## src/rtl/seq_cmp_pkg.sv

```systemverilog
// seq_cmp_pkg: op encodings, FSM state type and flag-to-result mapping for seq_cmp
package seq_cmp_pkg;
  localparam logic [2:0] OP_EQ = 3'd0, OP_NE = 3'd1, OP_LT = 3'd2, OP_LE = 3'd3, OP_GT = 3'd4, OP_GE = 3'd5;
  typedef enum logic [1:0] {IDLE, RUN, DONE} state_t;
  function automatic logic cmp_result(input logic [2:0] op, input logic lt, input logic z);
    return op == OP_EQ ? z :
           op == OP_NE ? !z :
           op == OP_LT ? lt :
           op == OP_LE ? (lt | z) :
           op == OP_GT ? !(lt | z) :
           op == OP_GE ? !lt : 1'b0;
  endfunction
endpackage

```

## src/rtl/seq_cmp_chunk.sv

```systemverilog
// seq_cmp_chunk: W-bit slice computing a + ~b + cin -> {cout, sum}
module seq_cmp_chunk #(
  parameter int W = 2
) (
  input  logic [W-1:0] a,
  input  logic [W-1:0] b,
  input  logic         cin,
  output logic [W-1:0] sum,
  output logic         cout
);
  assign {cout, sum} = {1'b0, a} + {1'b0, ~b} + (W + 1)'(cin);
endmodule

```

## src/rtl/seq_cmp.sv

```systemverilog
// seq_cmp: chunk-serial signed/unsigned comparator; CLK/RESET, request in_valid/in_ready with I0, I1, op, is_signed, result out_valid/out_ready with O; SEQ_CMP_DIFF_EN adds the diff output
module seq_cmp
  import seq_cmp_pkg::*;
#(
  parameter int WIDTH = 8,
  parameter int CHUNK = 2
) (
  input  logic             CLK,
  input  logic             RESET,
  input  logic             in_valid,
  output logic             in_ready,
  input  logic [WIDTH-1:0] I0,
  input  logic [WIDTH-1:0] I1,
  input  logic [2:0]       op,
  input  logic             is_signed,
  output logic             out_valid,
  input  logic             out_ready,
  output logic             O
`ifdef SEQ_CMP_DIFF_EN
  ,
  output logic [WIDTH-1:0] diff
`endif
);
  localparam int K  = WIDTH / CHUNK;
  localparam int CW = K > 1 ? $clog2(K) : 1;
  state_t           state, state_nx;
  logic [WIDTH-1:0] a_r, b_r;
  logic [2:0]       op_r;
  logic             sgn_r, a_msb, b_msb, carry, zero;
  logic [CW-1:0]    cnt;
  logic [CHUNK-1:0] s;
  logic             cout, last, z, n, v, lt;
  seq_cmp_chunk #(.W(CHUNK)) u_chunk (
    .a   (a_r[CHUNK-1:0]),
    .b   (b_r[CHUNK-1:0]),
    .cin (carry),
    .sum (s),
    .cout(cout)
  );
  assign last = cnt == CW'(K - 1);
  assign z    = zero & ~|s;
  assign n    = s[CHUNK-1];
  assign v    = (a_msb ^ b_msb) & (n ^ a_msb);
  assign lt   = sgn_r ? n ^ v : ~cout;
  assign in_ready  = state == IDLE;
  assign out_valid = state == DONE;
  always_comb begin
    state_nx = state == IDLE ? (in_valid ? RUN : IDLE) :
               state == RUN  ? (last ? DONE : RUN) :
                               (out_ready ? IDLE : DONE);
  end
  always_ff @(posedge CLK) begin
    if (RESET) begin
      state <= IDLE;
      O     <= 1'b0;
      zero  <= 1'b0;
      carry <= 1'b0;
      cnt   <= '0;
    end else begin
      state <= state_nx;
      if (state == IDLE && in_valid) begin
        a_r   <= I0;
        b_r   <= I1;
        op_r  <= op;
        sgn_r <= is_signed;
        a_msb <= I0[WIDTH-1];
        b_msb <= I1[WIDTH-1];
        cnt   <= '0;
        carry <= 1'b1;
        zero  <= 1'b1;
      end else if (state == RUN) begin
        a_r   <= a_r >> CHUNK;
        b_r   <= b_r >> CHUNK;
        cnt   <= cnt + CW'(1);
        carry <= cout;
        zero  <= z;
        if (last) O <= cmp_result(op_r, lt, z);
      end
    end
  end
`ifdef SEQ_CMP_DIFF_EN
  always_ff @(posedge CLK) begin
    if (RESET) diff <= '0;
    else if (state == RUN) diff <= WIDTH'({s, diff} >> CHUNK);
  end
`endif
endmodule

```

## config.mk

```make
export PLATFORM = asap7
export DESIGN_NAME = seq_cmp
export DESIGN_NICKNAME = d
export VERILOG_FILES = /design/src/rtl/seq_cmp_pkg.sv /design/src/rtl/seq_cmp_chunk.sv /design/src/rtl/seq_cmp.sv
export SDC_FILE = /design/constraint.sdc
export NUM_CORES = 1
export LEC_CHECK = 0
export BUFFER_PORTS_ARGS = -buffer_cell BUFx4_ASAP7_75t_R
export CORE_MARGIN = 3
export CORE_UTILIZATION = 40
export CORNER = WC
export CTS_BUF_LIST = BUFx2_ASAP7_75t_R
export DETAILED_ROUTE_END_ITERATION = 10
export GPL_TIMING_DRIVEN = 0
export REMOVE_ABC_BUFFERS = 1
export SETUP_SLACK_MARGIN = 40.0
export SLEW_MARGIN = 20
export SYNTH_ARGS = -nofsm -noshare
export SYNTH_HDL_FRONTEND = slang
export SYNTH_SLANG_ARGS = --single-unit
```

## constraint.sdc

```tcl
# times in ps, capacitances in fF
create_clock -name CLK -period 510 [get_ports CLK]
set_input_delay 51 -clock CLK [delete_from_list [all_inputs] [get_ports CLK]]
set_output_delay 51 -clock CLK [all_outputs]
set_load 1 [all_outputs]
```

## asap7_excerpts/config.mk

```make
# From asap7/config.mk (excerpt)
# A value set with ?= is a default, which the design's own settings replace.
export DONT_USE_CELLS          = *x1p*_ASAP7* *xp*_ASAP7*
export DONT_USE_CELLS          += SDF* ICG*
export PLACE_DENSITY ?= 0.60
export MIN_ROUTING_LAYER       ?= M2
export MIN_CLK_ROUTING_LAYER   ?= M4
export MAX_ROUTING_LAYER       ?= M7
```

## asap7_excerpts/tech.lef

```lef
# From asap7/lef/asap7_tech_1x_201209.lef (excerpt)
LAYER M1
  TYPE ROUTING ;
  DIRECTION VERTICAL ;
  PITCH 0.036 ;
  WIDTH 0.018 ;
END M1
LAYER M2
  TYPE ROUTING ;
  DIRECTION HORIZONTAL ;
  WIDTH 0.018 ;
  PITCH 0.045 0.036 ;
END M2
LAYER M3
  TYPE ROUTING ;
  DIRECTION VERTICAL ;
  PITCH 0.036 ;
  WIDTH 0.018 ;
END M3
LAYER M4
  TYPE ROUTING ;
  DIRECTION HORIZONTAL ;
  PITCH 0.048 ;
  WIDTH 0.024 ;
END M4
LAYER M5
  TYPE ROUTING ;
  DIRECTION VERTICAL ;
  PITCH 0.048 ;
  WIDTH 0.024 ;
END M5
LAYER M6
  TYPE ROUTING ;
  DIRECTION HORIZONTAL ;
  PITCH 0.064 ;
  WIDTH 0.032 ;
END M6
LAYER M7
  TYPE ROUTING ;
  DIRECTION VERTICAL ;
  PITCH 0.064 ;
  WIDTH 0.032 ;
  TYPE ROUTING ;
  DIRECTION VERTICAL ;
END M7
# From asap7/lef/asap7sc7p5t_28_R_1x_220121a.lef (excerpt)
SITE asap7sc7p5t
  CLASS CORE ;
  SIZE 0.054 BY 0.270 ;
END asap7sc7p5t
```

## asap7_excerpts/setRC.tcl

```tcl
# From asap7/setRC.tcl (excerpt)
# Resistance in kohm and capacitance in fF, per um of wire. Final timing uses extracted values instead.
set_layer_rc -layer M2 -resistance 4.62311E-02 -capacitance 1.84542E-01
set_layer_rc -layer M3 -resistance 3.63251E-02 -capacitance 1.53955E-01
set_layer_rc -layer M4 -resistance 2.03083E-02 -capacitance 1.89434E-01
set_layer_rc -layer M5 -resistance 1.93005E-02 -capacitance 1.71593E-01
set_layer_rc -layer M6 -resistance 1.18619E-02 -capacitance 1.76146E-01
set_layer_rc -layer M7 -resistance 1.25311E-02 -capacitance 1.47030E-01
set_wire_rc -signal -resistance 3.23151E-02 -capacitance 1.73323E-01
set_wire_rc -clock -resistance 5.13971E-02 -capacitance 1.44549E-01
```

## asap7_excerpts/cells.lib

```liberty
/* An excerpt, not the whole library; the values are those that the flow read. It holds, for a
   selection of cell families, the type with the most total area after synthesis of run 1. It also
   covers part of the worst setup path after layout of run 1. Delay tables are given for some arcs
   of that path, cut to the rows and columns near its slews and loads. Where several tables fit an
   arc's edges, the slowest sets its delay; tables that set no delay on this path are left out.
   Further tables are examples, with their first few index points only. All files have the units and
   conditions of the first. Everything else is left out. */
/* asap7/lib/NLDM/asap7sc7p5t_AO_RVT_SS_nldm_211120.lib.gz */
library (asap7sc7p5t_AO_RVT_SS_nldm_211120) {
  delay_model : table_lookup;
  capacitive_load_unit (1,ff);
  leakage_power_unit : "1pW";
  time_unit : "1ps";
  voltage_unit : "1V";
  nom_temperature : 100;
  nom_voltage : 0.63;
  operating_conditions (PVT_0P63V_100C) {
    process : 1;
    temperature : 100;
    voltage : 0.63;
  }
  cell (AOI21x1_ASAP7_75t_R) {
    area : 0.11664;
    leakage_power () {
      value : 1808.77;
    }
    pin (Y) {
      direction : output;
      function : "(!A1 * !B) + (!A2 * !B)";
    }
    pin (A1) {
      direction : input;
      capacitance : 1.02945;
    }
    pin (A2) {
      direction : input;
      capacitance : 0.885352;
    }
    pin (B) {
      direction : input;
      capacitance : 1.06635;
    }
  }
}
/* asap7/lib/NLDM/asap7sc7p5t_INVBUF_RVT_SS_nldm_220122.lib.gz */
library (asap7sc7p5t_INVBUF_RVT_SS_nldm_211120) {
  lu_table_template (delay_template_7x7_x1) {
    variable_1 : input_net_transition;
    variable_2 : total_output_net_capacitance;
  }
  cell (BUFx3_ASAP7_75t_R) {
    area : 0.08748;
    pin (Y) {
      direction : output;
      function : "A";
      timing () {
        related_pin : "A";
        timing_sense : positive_unate;
        timing_type : combinational;
        cell_rise (delay_template_7x7_x1) {
          index_1 ("20, 40, 80, 160");
          index_2 ("1.44, 2.88");
          values ( \
            "27.1431, 30.8771", \
            "33.8486, 37.6256", \
            "43.5504, 47.4832", \
            "57.0291, 61.3566" \
          );
        }
      }
    }
    pin (A) {
      direction : input;
      capacitance : 0.587707;
    }
  }
  cell (INVx1_ASAP7_75t_R) {
    area : 0.04374;
    pin (Y) {
      direction : output;
      function : "!A";
      timing () {
        related_pin : "A";
        timing_sense : negative_unate;
        timing_type : combinational;
        cell_rise (delay_template_7x7_x1) {
          index_1 ("10, 20, 40, 80, 160");
          index_2 ("1.44, 2.88, 5.76");
          values ( \
            "16.4251, 25.6911, 44.1006", \
            "20.0288, 29.3156, 47.7034", \
            "26.8262, 36.9058, 55.3468", \
            "36.0015, 49.924, 70.5385", \
            "47.861, 67.3146, 96.2208" \
          );
        }
      }
    }
    pin (A) {
      direction : input;
      capacitance : 0.578766;
    }
  }
}
/* asap7/lib/NLDM/asap7sc7p5t_OA_RVT_SS_nldm_211120.lib.gz */
library (asap7sc7p5t_OA_RVT_SS_nldm_211120) {
  lu_table_template (delay_template_7x7_x1) {
    variable_1 : input_net_transition;
    variable_2 : total_output_net_capacitance;
  }
  power_lut_template (power_template_7x7_x1) {
    variable_1 : input_transition_time;
    variable_2 : total_output_net_capacitance;
  }
  cell (OA211x2_ASAP7_75t_R) {
    area : 0.11664;
    leakage_power () {
      value : 2244.72;
    }
    pin (Y) {
      direction : output;
      function : "(A1 * B * C) + (A2 * B * C)";
      timing () {
        related_pin : "B";
        timing_sense : positive_unate;
        timing_type : combinational;
        when : "(A1 * A2 * C)";
        cell_fall (delay_template_7x7_x1) {
          index_1 ("20, 40");
          index_2 ("1.44, 2.88, 5.76");
          values ( \
            "57.5715, 63.7942, 73.5612", \
            "64.5959, 70.8144, 80.6286" \
          );
        }
      }
      internal_power () {
        related_pin : "C";
        when : "(!A1 * A2 * B)";
        rise_power (power_template_7x7_x1) {
          index_1 ("5, 10, 20");
          index_2 ("1.44, 2.88, 5.76");
          values ( \
            "0.144204, 0.147983, 0.153356", \
            "0.143526, 0.147316, 0.152739", \
            "0.142332, 0.146423, 0.15177" \
          );
        }
      }
    }
    pin (A1) {
      direction : input;
      capacitance : 0.452518;
    }
    pin (A2) {
      direction : input;
      capacitance : 0.481403;
    }
    pin (B) {
      direction : input;
      capacitance : 0.364942;
    }
    pin (C) {
      direction : input;
      capacitance : 0.375156;
    }
  }
}
/* asap7/lib/NLDM/asap7sc7p5t_SEQ_RVT_SS_nldm_220123.lib */
library (asap7sc7p5t_SEQ_RVT_SS_nldm_220123) {
  lu_table_template (delay_template_7x7) {
    variable_1 : input_net_transition;
    variable_2 : total_output_net_capacitance;
  }
  power_lut_template (passive_power_template_7x1) {
    variable_1 : input_transition_time;
  }
  cell (DFFHQNx1_ASAP7_75t_R) {
    area : 0.2916;
    leakage_power () {
      value : 3148.24;
    }
    pin (QN) {
      direction : output;
      function : "IQN";
      timing () {
        related_pin : "CLK";
        timing_sense : non_unate;
        timing_type : rising_edge;
        cell_fall (delay_template_7x7) {
          index_1 ("10, 20, 40, 80");
          index_2 ("0.72, 1.44");
          values ( \
            "70.7562, 79.0601", \
            "74.375, 82.6789", \
            "81.2066, 89.5065", \
            "91.8459, 100.137" \
          );
        }
      }
    }
    pin (CLK) {
      direction : input;
      capacitance : 0.446638;
      internal_power () {
        when : "(!D * !QN)";
        fall_power (passive_power_template_7x1) {
          index_1 ("5, 10, 20");
          values ( \
            "0.451302, 0.449199, 0.445102" \
          );
        }
      }
    }
    pin (D) {
      direction : input;
      capacitance : 0.524726;
    }
    ff (IQN,IQNN) {
      clocked_on : "CLK";
      next_state : "!D";
    }
  }
}
/* asap7/lib/NLDM/asap7sc7p5t_SIMPLE_RVT_SS_nldm_211120.lib.gz */
library (asap7sc7p5t_SIMPLE_RVT_SS_nldm_211120) {
  lu_table_template (delay_template_7x7_x1) {
    variable_1 : input_net_transition;
    variable_2 : total_output_net_capacitance;
  }
  cell (FAx1_ASAP7_75t_R) {
    area : 0.20412;
    pin (CON) {
      direction : output;
      function : "(!A * !B) + (!A * !CI) + (!B * !CI)";
      timing () {
        related_pin : "CI";
        timing_sense : negative_unate;
        timing_type : combinational;
        when : "(A * !B)";
        cell_fall (delay_template_7x7_x1) {
          index_1 ("10, 20, 40, 80");
          index_2 ("1.44, 2.88");
          values ( \
            "28.1491, 41.0496", \
            "31.3667, 44.2687", \
            "38.2585, 50.8605", \
            "50.4605, 65.0699" \
          );
        }
      }
    }
    pin (SN) {
      direction : output;
      function : "(A * B * !CI) + (A * !B * CI) + (!A * B * CI) + (!A * !B * !CI)";
    }
    pin (A) {
      direction : input;
      capacitance : 1.68142;
    }
    pin (B) {
      direction : input;
      capacitance : 1.83977;
    }
    pin (CI) {
      direction : input;
      capacitance : 1.3961;
    }
  }
  cell (NAND2x1_ASAP7_75t_R) {
    area : 0.08748;
    leakage_power () {
      value : 1019.9;
    }
    pin (Y) {
      direction : output;
      function : "(!A) + (!B)";
    }
    pin (A) {
      direction : input;
      capacitance : 0.924899;
    }
    pin (B) {
      direction : input;
      capacitance : 0.924444;
    }
  }
  cell (NAND2x2_ASAP7_75t_R) {
    area : 0.1458;
    pin (Y) {
      direction : output;
      function : "(!A) + (!B)";
      timing () {
        related_pin : "A";
        timing_sense : negative_unate;
        timing_type : combinational;
        cell_fall (delay_template_7x7_x1) {
          index_1 ("20, 40");
          index_2 ("2.88, 5.76");
          values ( \
            "17.9546, 24.353", \
            "22.2711, 29.5477" \
          );
        }
      }
    }
    pin (A) {
      direction : input;
      capacitance : 1.79122;
    }
    pin (B) {
      direction : input;
      capacitance : 1.91095;
    }
  }
  cell (NOR2x1_ASAP7_75t_R) {
    area : 0.08748;
    leakage_power () {
      value : 1352.53;
    }
    pin (Y) {
      direction : output;
      function : "(!A * !B)";
    }
    pin (A) {
      direction : input;
      capacitance : 0.940205;
    }
    pin (B) {
      direction : input;
      capacitance : 0.955654;
    }
  }
}
```

The excerpt's cells in the synthesized netlist of run 1
- instances and area (library cell ; number ; area (um^2)):
    DFFHQNx1 ; 29 ; 8.456
    OA211x2 ; 14 ; 1.633
    AOI21x1 ; 13 ; 1.516
    NAND2x1 ; 16 ; 1.400
    NOR2x1 ; 10 ; 0.875
    INVx1 ; 14 ; 0.612
    FAx1 ; 2 ; 0.408
    BUFx3 ; 4 ; 0.350
    NAND2x2 ; 1 ; 0.146
    other types (19) ; 45 ; 4.607
    total ; 148 ; 20.004

Cell delays on the worst setup path of the routed design of run 1
With extracted wires. A load is pins plus wire; the timer also models wire resistance, so a delay can differ from the table's value at that load.
- kind: register -> register
- clock arrival at the launching flip-flop: 71.6 ps
- arcs (library cell ; pins ; edges ; input wire delay (ps) ; slew at the input (ps) ; fanout ; load capacitance (fF) ; cell delay (ps)):
    DFFHQNx1 ; CLK->QN ; rise->fall ; 0.0 ; 39.1 ; 2 ; 1.23 ; 86.8
    INVx1 ; A->Y ; fall->rise ; 0.1 ; 37.1 ; 1 ; 1.80 ; 28.3
    FAx1 ; A->CON ; rise->fall ; 0.1 ; 35.3 ; 1 ; 0.78 ; 30.0
    INVx1 ; A->Y ; fall->rise ; 0.1 ; 40.6 ; 1 ; 1.51 ; 27.4
    FAx1 ; CI->CON ; rise->fall ; 0.2 ; 32.3 ; 2 ; 1.61 ; 37.1
    FAx1 ; CON->SN ; fall->rise ; 0.0 ; 55.2 ; 1 ; 0.65 ; 30.1
    BUFx3 ; A->Y ; rise->rise ; 0.0 ; 56.3 ; 2 ; 2.57 ; 40.7
    NAND2x2 ; A->Y ; rise->fall ; 0.4 ; 20.2 ; 4 ; 2.95 ; 18.0
    OR5x1 ; E->Y ; fall->fall ; 0.4 ; 40.4 ; 1 ; 0.45 ; 74.1
    OA211x2 ; B->Y ; fall->fall ; 0.0 ; 23.0 ; 1 ; 1.22 ; 57.6
    OAI21x1 ; B->Y ; fall->rise ; 0.1 ; 22.8 ; 1 ; 0.52 ; 12.8
    OA211x2 ; A2->Y ; rise->rise ; 0.0 ; 22.3 ; 1 ; 0.56 ; 38.3
- arrival time: 554.4 ps
- required time: 564.5 ps
- slack: 10.1 ps

==> summary.txt, run 1 <==
Timing
  – Setup violators final: 0
  – Final Hold Fails: 0
  – Achievable Freq: 2000 MHz
  – Crit path time final: 500 ps
  – Clock skew: 7.47 ps
  – Final setup margin: 10.1 ps
  – Sum Neg Setup Slack: 0 ps
  – Worst Max-Slew Pin Slew: 193 ps
  – RSZ-0062 raised after global routing: true
  – Max_slew headroom: 39.6%
  – Slew Limit Fails: 0
  – Fin crit share: 98.0%

Critical path
  – CP max stage delay: 87 ps
  – CP cell instances: INVx1 -> FAx1 -> INVx1 -> FAx1 -> BUFx3 -> NAND2x2 -> OR5x1 -> OA211x2 -> OAI21x1 -> OA211x2
  – Crit Path Max Fanout: 4
  – Worst setup EP type: register
  – Worst setup SP type: register
  – Worst Path Arrival: 554 ps
  – Slowest CP cell: DFFHQNx1
  – Worst endpoint required time: 565 ps
  – Worst Setup Path Type: reg2reg

Drt
  – Routed vias/inst: 5.70
  – Initial DRC count: 51
  – Wl on M2: 118 um
  – Wirelength per Cell: 1.57 um
  – TritonRoute pass-1 iters: 4
  – Post-DRT Antenna Nets: 0
  – WL M3: 142 um
  – DRC viols: 0
  – DR WL M4: 50 um
  – Vias: 1306
  – Wirelength, routed: 359 um

Run status
  – Status: complete, no violations

Placed design
  – Final GP Congestion: 0.506
  – I/O Buffers: 26
  – DP Worst Slack: -37.3 ps
  – HPWL Detailed: 282 um
  – DP Cell Count: 213

Floorplanning
  – Core area: 47.4 um^2
  – Floorplan row count: 25
  – Chip width: 13.1 um
  – Num ports: 27
  – DIE AREA: 171 um^2
  – Die height: 13.1 um
  – Initial Util: 42.2%

Clocking
  – H-tree levels: 2
  – CTS Hold Bufs: 0
  – Worst-path clk slew: 44 ps
  – CTS buffer count: 5
  – Maximum clock insertion buffer count: 2
  – Clk root buf: BUFx2
  – CTS sink count: 29
  – CTS tree: done
  – Clk Latency, worst-skew pair: 74 ps

Global route
  – GRT Resource Usage Total: 2.76%
  – Vias in the first global route: 1279
  – First-pass GRT wire length: 578 um
  – Total gr overflow: 0
  – Pin count of the biggest net entering global routing: 33

Job
  – Maximum capacitance violations: 0

Yosys
  – Unique masters post-synth: 28
  – XOR/XNOR Fraction of Synth Area: 0.802%
  – Compound-cell area share of the yosys netlist: 27.6%
  – Sequential share of the synthesized area: 42.3%
  – Mapped Cells: 148
  – Mapped Area: 20.0 um^2
  – Async SR Flop Fraction: 0%
  – Top-area cell type share of the netlist area: 42.3%
  – Ys flop type: DFFHQNx1
  – Post-synthesis adder-cell area fraction: 2.70%
  – Synth top area cells: DFFHQNx1 42%, OA211x2 8.2%, AOI21x1 7.6%
  – Largest family of logic cells by synthesized area: compound AO/OA/AOI/OAI gates
  – Simple-Gate Fraction of Synth Area: 17.6%
  – Post-synth top cells: 29 x DFFHQNx1, 16 x NAND2x1, 14 x INVx1, 14 x OA211x2, 13 x AOI21x1
  – YS warnings: 1
  – Cell taking the most area after synthesis: DFFHQNx1
  – Synthesized flop and latch total: 29
  – Mean post-synth cell area: 0.135 um^2
  – Count leader, synth: DFFHQNx1

Pwr
  – Peak VDD IR: 1160 uV
  – Power per cell area: 6170 nW/um^2
  – Leak: 266 nW
  – Tot Pwr: 0.150 mW

Layout
  – Nets: 204
  – Non-filler cells, final: 229
  – Area growth syn-to-layout: 21.6%
  – Fill cell count: 257
  – Number of antenna diodes: 0
  – Register area: 8.46 um^2
  – Final core occ: 51.3%
  – Multi-input gate area: 9.74 um^2
  – Layout cell share with drive strength beyond 1: 40.2%

Worst hold path
  – Min-delay worst type: in2reg
==> sequential cells by signal (all words and copies together) (netlist names) <==
signal and cells:
a_r 8, b_r 8, op_r 3, cnt 2, state 2, O 1, a_msb 1, b_msb 1
carry 1, sgn_r 1, zero 1
==> layer usage <==
| metal | track usage [%] | vias up | part of all wire, % |
|---|---|---|---|
| M3 | 4.06 | 57 | 40 |
| M4 | 2.58 | 20 | 14 |
| M2 | 4.86 | 671 | 33 |
| M6 | 0 | 0 | 0 |
| M1 | - | 558 | - |
| M7 | 0 | - | 0 |
| M5 | 2.46 | 0 | 13 |
==> placed cells by master (no fill, tap or decap) <==
| master | synthesis | layout |
|---|---|---|
| BUFx3 | 4 | 1 |
| NAND2x1 | 16 | 16 |
| XNOR2x2 | 1 | 1 |
| OR5x1 | 2 | 2 |
| OA21x2 | 4 | 4 |
| NOR2x1 | 10 | 10 |
| INVx2 | 2 | 5 |
| AOI211x1 | 2 | 2 |
| OA211x2 | 14 | 14 |
| OR3x1 | 3 | 3 |
| AND3x2 | 1 | 1 |
| BUFx2 | 6 | 12 |
| INVx1 | 14 | 14 |
| INVx8 | 1 | 1 |
| AO21x2 | 2 | 2 |
| AOI21x1 | 13 | 13 |
| AO32x1 | 4 | 4 |
| DFFHQNx1 | 29 | 29 |
| OAI21x1 | 2 | 2 |
| AND4x1 | 1 | 1 |
| FAx1 | 2 | 2 |
| MAJx2 | 1 | 1 |
| NAND2x2 | 1 | 1 |
| AND2x2 | 2 | 2 |
| AO21x1 | 8 | 8 |
| AND3x1 | 1 | 1 |
| AND2x4 | 1 | 1 |
| BUFx4 | 0 | 26 |
==> layout make-up <==
type	instances	share of cell area (%)
Sequential cell	29	34.8
Timing Repair Buffer	34	13.4
Clock buffer	5	1.50
Clock inverter	3	0.719
Multi-Input combinational cell	91	40.0
Inverter	17	3.60
Tap cell	50	6.00
==> logic make-up (layout without fill, tap and decap cells) <==
group	Yosys count	after routing
AND/OR/NAND/NOR	38	38
XOR/XNOR	1	1
AO/OA/AOI/OAI	49	49
flip-flops	29	29
buffers and inverters	28	59
adder cells (fa/ha/maj)	3	3
==> power breakdown <==
group | internal, mW | switching, mW | leakage [nW]
Combinational | 0.0259 | 0.0217 | 172
Clock | 0.00902 | 0.0180 | 6.84
Sequential | 0.0677 | 0.00736 | 87.4
Total | 0.103 | 0.0471 | 266
==> path summary, 6_finish.rpt <==
path	start	to	slack, ps	cells after the start
setup / recovery	a_r[0]	O	10	10
hold / removal	RESET	zero	6	2
setup reg to reg	a_r[0]	O	10	10
hold reg to reg	a_r[3]	a_r[3]	76	1
==> stage by stage <==
step	area [um^2]	hold WS, ps
global route	24.3	0.983
detailed placement	23.2	76.7
finish	24.3	6.13
floorplan	19.1	42.3
global placement	23.2	75.9
CTS	24.1	3.11
==> critical path, delay by kind of cell, from the launching register on <==
| kind | cells | cell delay [ps] |
|---|---|---|
| AOI/OAI and AO/OA | 3 | 109 |
| adders and majority gates | 2 | 97 |
| buffers and inverters | 3 | 96 |
| and+or+nand+nor | 2 | 92 |
| DFF | 1 | 87 |
==> what timing repair did <==
item	CTS	global route
resized for setup	0	0
setup endpoints to repair	1	1
setup buffers	5	3
pin swaps	4	5
Power figures use the tool's default switching activity.
==> inputs of run 2 (changes only) <==
--- a/config.mk
+++ b/config.mk
@@ -7,7 +7,7 @@
 export LEC_CHECK = 0
 export BUFFER_PORTS_ARGS = -buffer_cell BUFx4_ASAP7_75t_R
 export CORE_MARGIN = 3
-export CORE_UTILIZATION = 40
+export CORE_UTILIZATION = 30
 export CORNER = WC
 export CTS_BUF_LIST = BUFx2_ASAP7_75t_R
 export DETAILED_ROUTE_END_ITERATION = 10
==> run 2 against run 1 <==
Sequential power is essentially flat. Clock-buffer cell count did not move. Setup slack better by 0.65 ps. Combinational power fell by 3%. Cell area hardly changed. Flip-flop and latch count stayed put. Clock skew increased by 0.14 ps. Routed wire length grew 3.3%. Fmax is 0.13% higher. Non-clock buffer count fell by 3. Sequential share of layout area barely moved. Clock power hardly changed. Critical endpoint unchanged.
==> summary.txt, run 2 (same netlist as run 1, synthesis figures left out) <==
Floorplanning
  – Num ports: 27 (unchanged)
  – Floorplan row count: 29 (was 25)
  – Chip width: 14.2 um (was 13.1 um)
  – Initial Util: 31.5% (was 42.2%)
  – DIE AREA: 201 um^2 (was 171 um^2)
  – Core area: 63.4 um^2 (was 47.4 um^2)
  – Die height: 14.2 um (was 13.1 um)

Clocking
  – Clk Latency, worst-skew pair: 74 ps (about the same)
  – Clk root buf: BUFx2 (unchanged)
  – CTS tree: done (unchanged)
  – CTS Hold Bufs: 0 (unchanged)
  – CTS sink count: 29 (unchanged)
  – H-tree levels: 2 (unchanged)
  – Maximum clock insertion buffer count: 2 (unchanged)
  – Worst-path clk slew: 45 ps (was 44 ps)
  – CTS buffer count: 5 (unchanged)

Critical path
  – Slowest CP cell: DFFHQNx1 (unchanged)
  – Setup crit start: carry (was a_r[0])
  – CP cell instances: INVx1 -> FAx1 -> INVx1 -> FAx1 -> BUFx3 -> NAND2x2 -> OR5x1 -> OA211x2 -> OAI21x1 -> OA211x2 (unchanged)
  – Reg2reg start: carry (was a_r[0])
  – Worst Path Arrival: 559 ps (was 554 ps)
  – Worst setup SP type: register (unchanged)
  – Worst Path Buf+Inv: 3 (unchanged)
  – Crit Path Max Fanout: 4 (unchanged)
  – CP max stage delay: 88 ps (was 87 ps)
  – Crit-path leading delay family: compound AO/OA/AOI/OAI gates (unchanged)
  – Worst endpoint required time: 570 ps (was 565 ps)
  – Worst setup EP type: register (unchanged)
  – Worst Setup Path Type: reg2reg (unchanged)

Timing
  – Sum Neg Setup Slack: 0 ps (unchanged)
  – Final Hold Fails: 0 (unchanged)
  – Clock skew: 7.61 ps (was 7.47 ps)
  – Max_slew headroom: 38.8% (was 39.6%)
  – Slew Limit Fails: 0 (unchanged)
  – Crit path time final: 499 ps (was 500 ps)
  – Achievable Freq: 2000 MHz (about the same)
  – Setup violators final: 0 (unchanged)
  – Worst Max-Slew Pin Slew: 196 ps (was 193 ps)
  – RSZ-0062 raised after global routing: true (unchanged)
  – Fin crit share: 97.9% (was 98.0%)

Drt
  – Routed vias/inst: 5.62 (was 5.70)
  – TritonRoute pass-1 iters: 3 (was 4)
  – Post-DRT Antenna Nets: 0 (unchanged)
  – DRC viols: 0 (unchanged)
  – Wirelength, routed: 371 um (was 359 um)
  – Initial DRC count: 38 (was 51)
  – Wirelength per Cell: 1.59 um (was 1.57 um)
  – Vias: 1315 (was 1306)

Run status
  – Status: complete, no violations (unchanged)

Pwr
  – Leak: 264 nW (was 266 nW)
  – Power per cell area: 6110 nW/um^2 (was 6170 nW/um^2)
  – Peak VDD IR: 1180 uV (was 1160 uV)

Layout
  – Layout cell share with drive strength beyond 1: 39.2% (was 40.2%)
  – Commonest non-fill, non-tap cells in the layout: 29 x DFFHQNx1, 26 x BUFx4, 16 x NAND2x1, 14 x INVx1, 14 x OA211x2 (unchanged)
  – Regs by FF count: a_r: 8 flops, b_r: 8 flops, op_r: 3 flops (unchanged)
  – Non-filler cells, final: 234 (was 229)
  – Nets: 201 (was 204)
  – Most common cell after layout, fill and taps aside: DFFHQNx1 (unchanged)
  – Number of antenna diodes: 0 (unchanged)
  – Area growth syn-to-layout: 21.6% (about the same)

Placed design
  – HPWL Detailed: 294 um (was 282 um)
  – I/O Buffers: 26 (unchanged)
  – DP Cell Count: 221 (was 213)
  – Final GP Congestion: 0.521 (was 0.506)

Job
  – Maximum capacitance violations: 0 (unchanged)

Global route
  – First-pass GRT wire length: 583 um (was 578 um)
  – Vias in the first global route: 1328 (was 1279)
  – Total gr overflow: 0 (unchanged)
  – Pin count of the biggest net entering global routing: 33 (unchanged)
  – GRT Resource Usage Total: 2.34% (was 2.76%)

Worst hold path
  – Min-delay worst type: in2reg (unchanged)
  – Hold Crit Start: RESET (unchanged)
## run 2: changes by cell type in the layout (fill, tap and decap cells not counted), sizes merged
cell / before / now
BUF: 39 / 36
## run 2: area by class of cell
class	count	area [um^2]
Fill cell	315	39.1
Inverter	17	0.875
Clock buffer	5	0.365
Multi-Input combinational cell	91	9.74
Tap cell	58	1.69
Clock inverter	3	0.175
Sequential cell	29	8.46
Timing Repair Buffer	31	3.03
## run 2: path summary, 6_finish.rpt
check	to	slack (ps)	cells past startpoint
worst max-delay path	O	11	10
worst min-delay path	zero	7	2
worst max register to register	O	11	10
worst min register to register	a_r[2]	76	1
## run 2: repair_timing
item                                    4_1_cts  5_1_grt
pin swaps                                     2        2
setup buffers                                 5        0
endpoints found under the setup margin        1        1
resized for setup                             0        0
gates cloned                                  0        0
## run 2: where the power goes
| part | total, mW | switching, mW | internal (mW) |
|---|---|---|---|
| logic | 0.0462 | 0.0211 | 0.0249 |
| registers | 0.0753 | 0.00753 | 0.0677 |
| clock network | 0.0273 | 0.0182 | 0.00903 |
## run 2: metrics by stage
step	area [um^2]	utilization [%]	setup slack, ps	power (mW)	hold slack [ps]
global route	24.3	38.4	-9.03	0.155	0.508
CTS	24.3	38.4	7.09	0.150	5.21
detailed placement	23.4	36.9	-31.2	0.119	77.0
finish	24.3	38.4	10.7	0.149	6.58
floorplan	19.1	-	-8.19	0.110	42.3
global placement	23.4	36.9	-29.3	0.118	75.9
## run 2: layer usage
metal | GRT usage (%) | part of all wire, % | routed length, um | up-vias
M3 | 3.91 | 43 | 159 | 52
M7 | 0 | 0 | 0 | -
M1 | - | - | - | 552
M6 | 0 | 0 | 0 | 0
M2 | 4.16 | 35 | 129 | 689
M5 | 2.39 | 12 | 46 | 0
M4 | 1.28 | 9.4 | 35 | 22
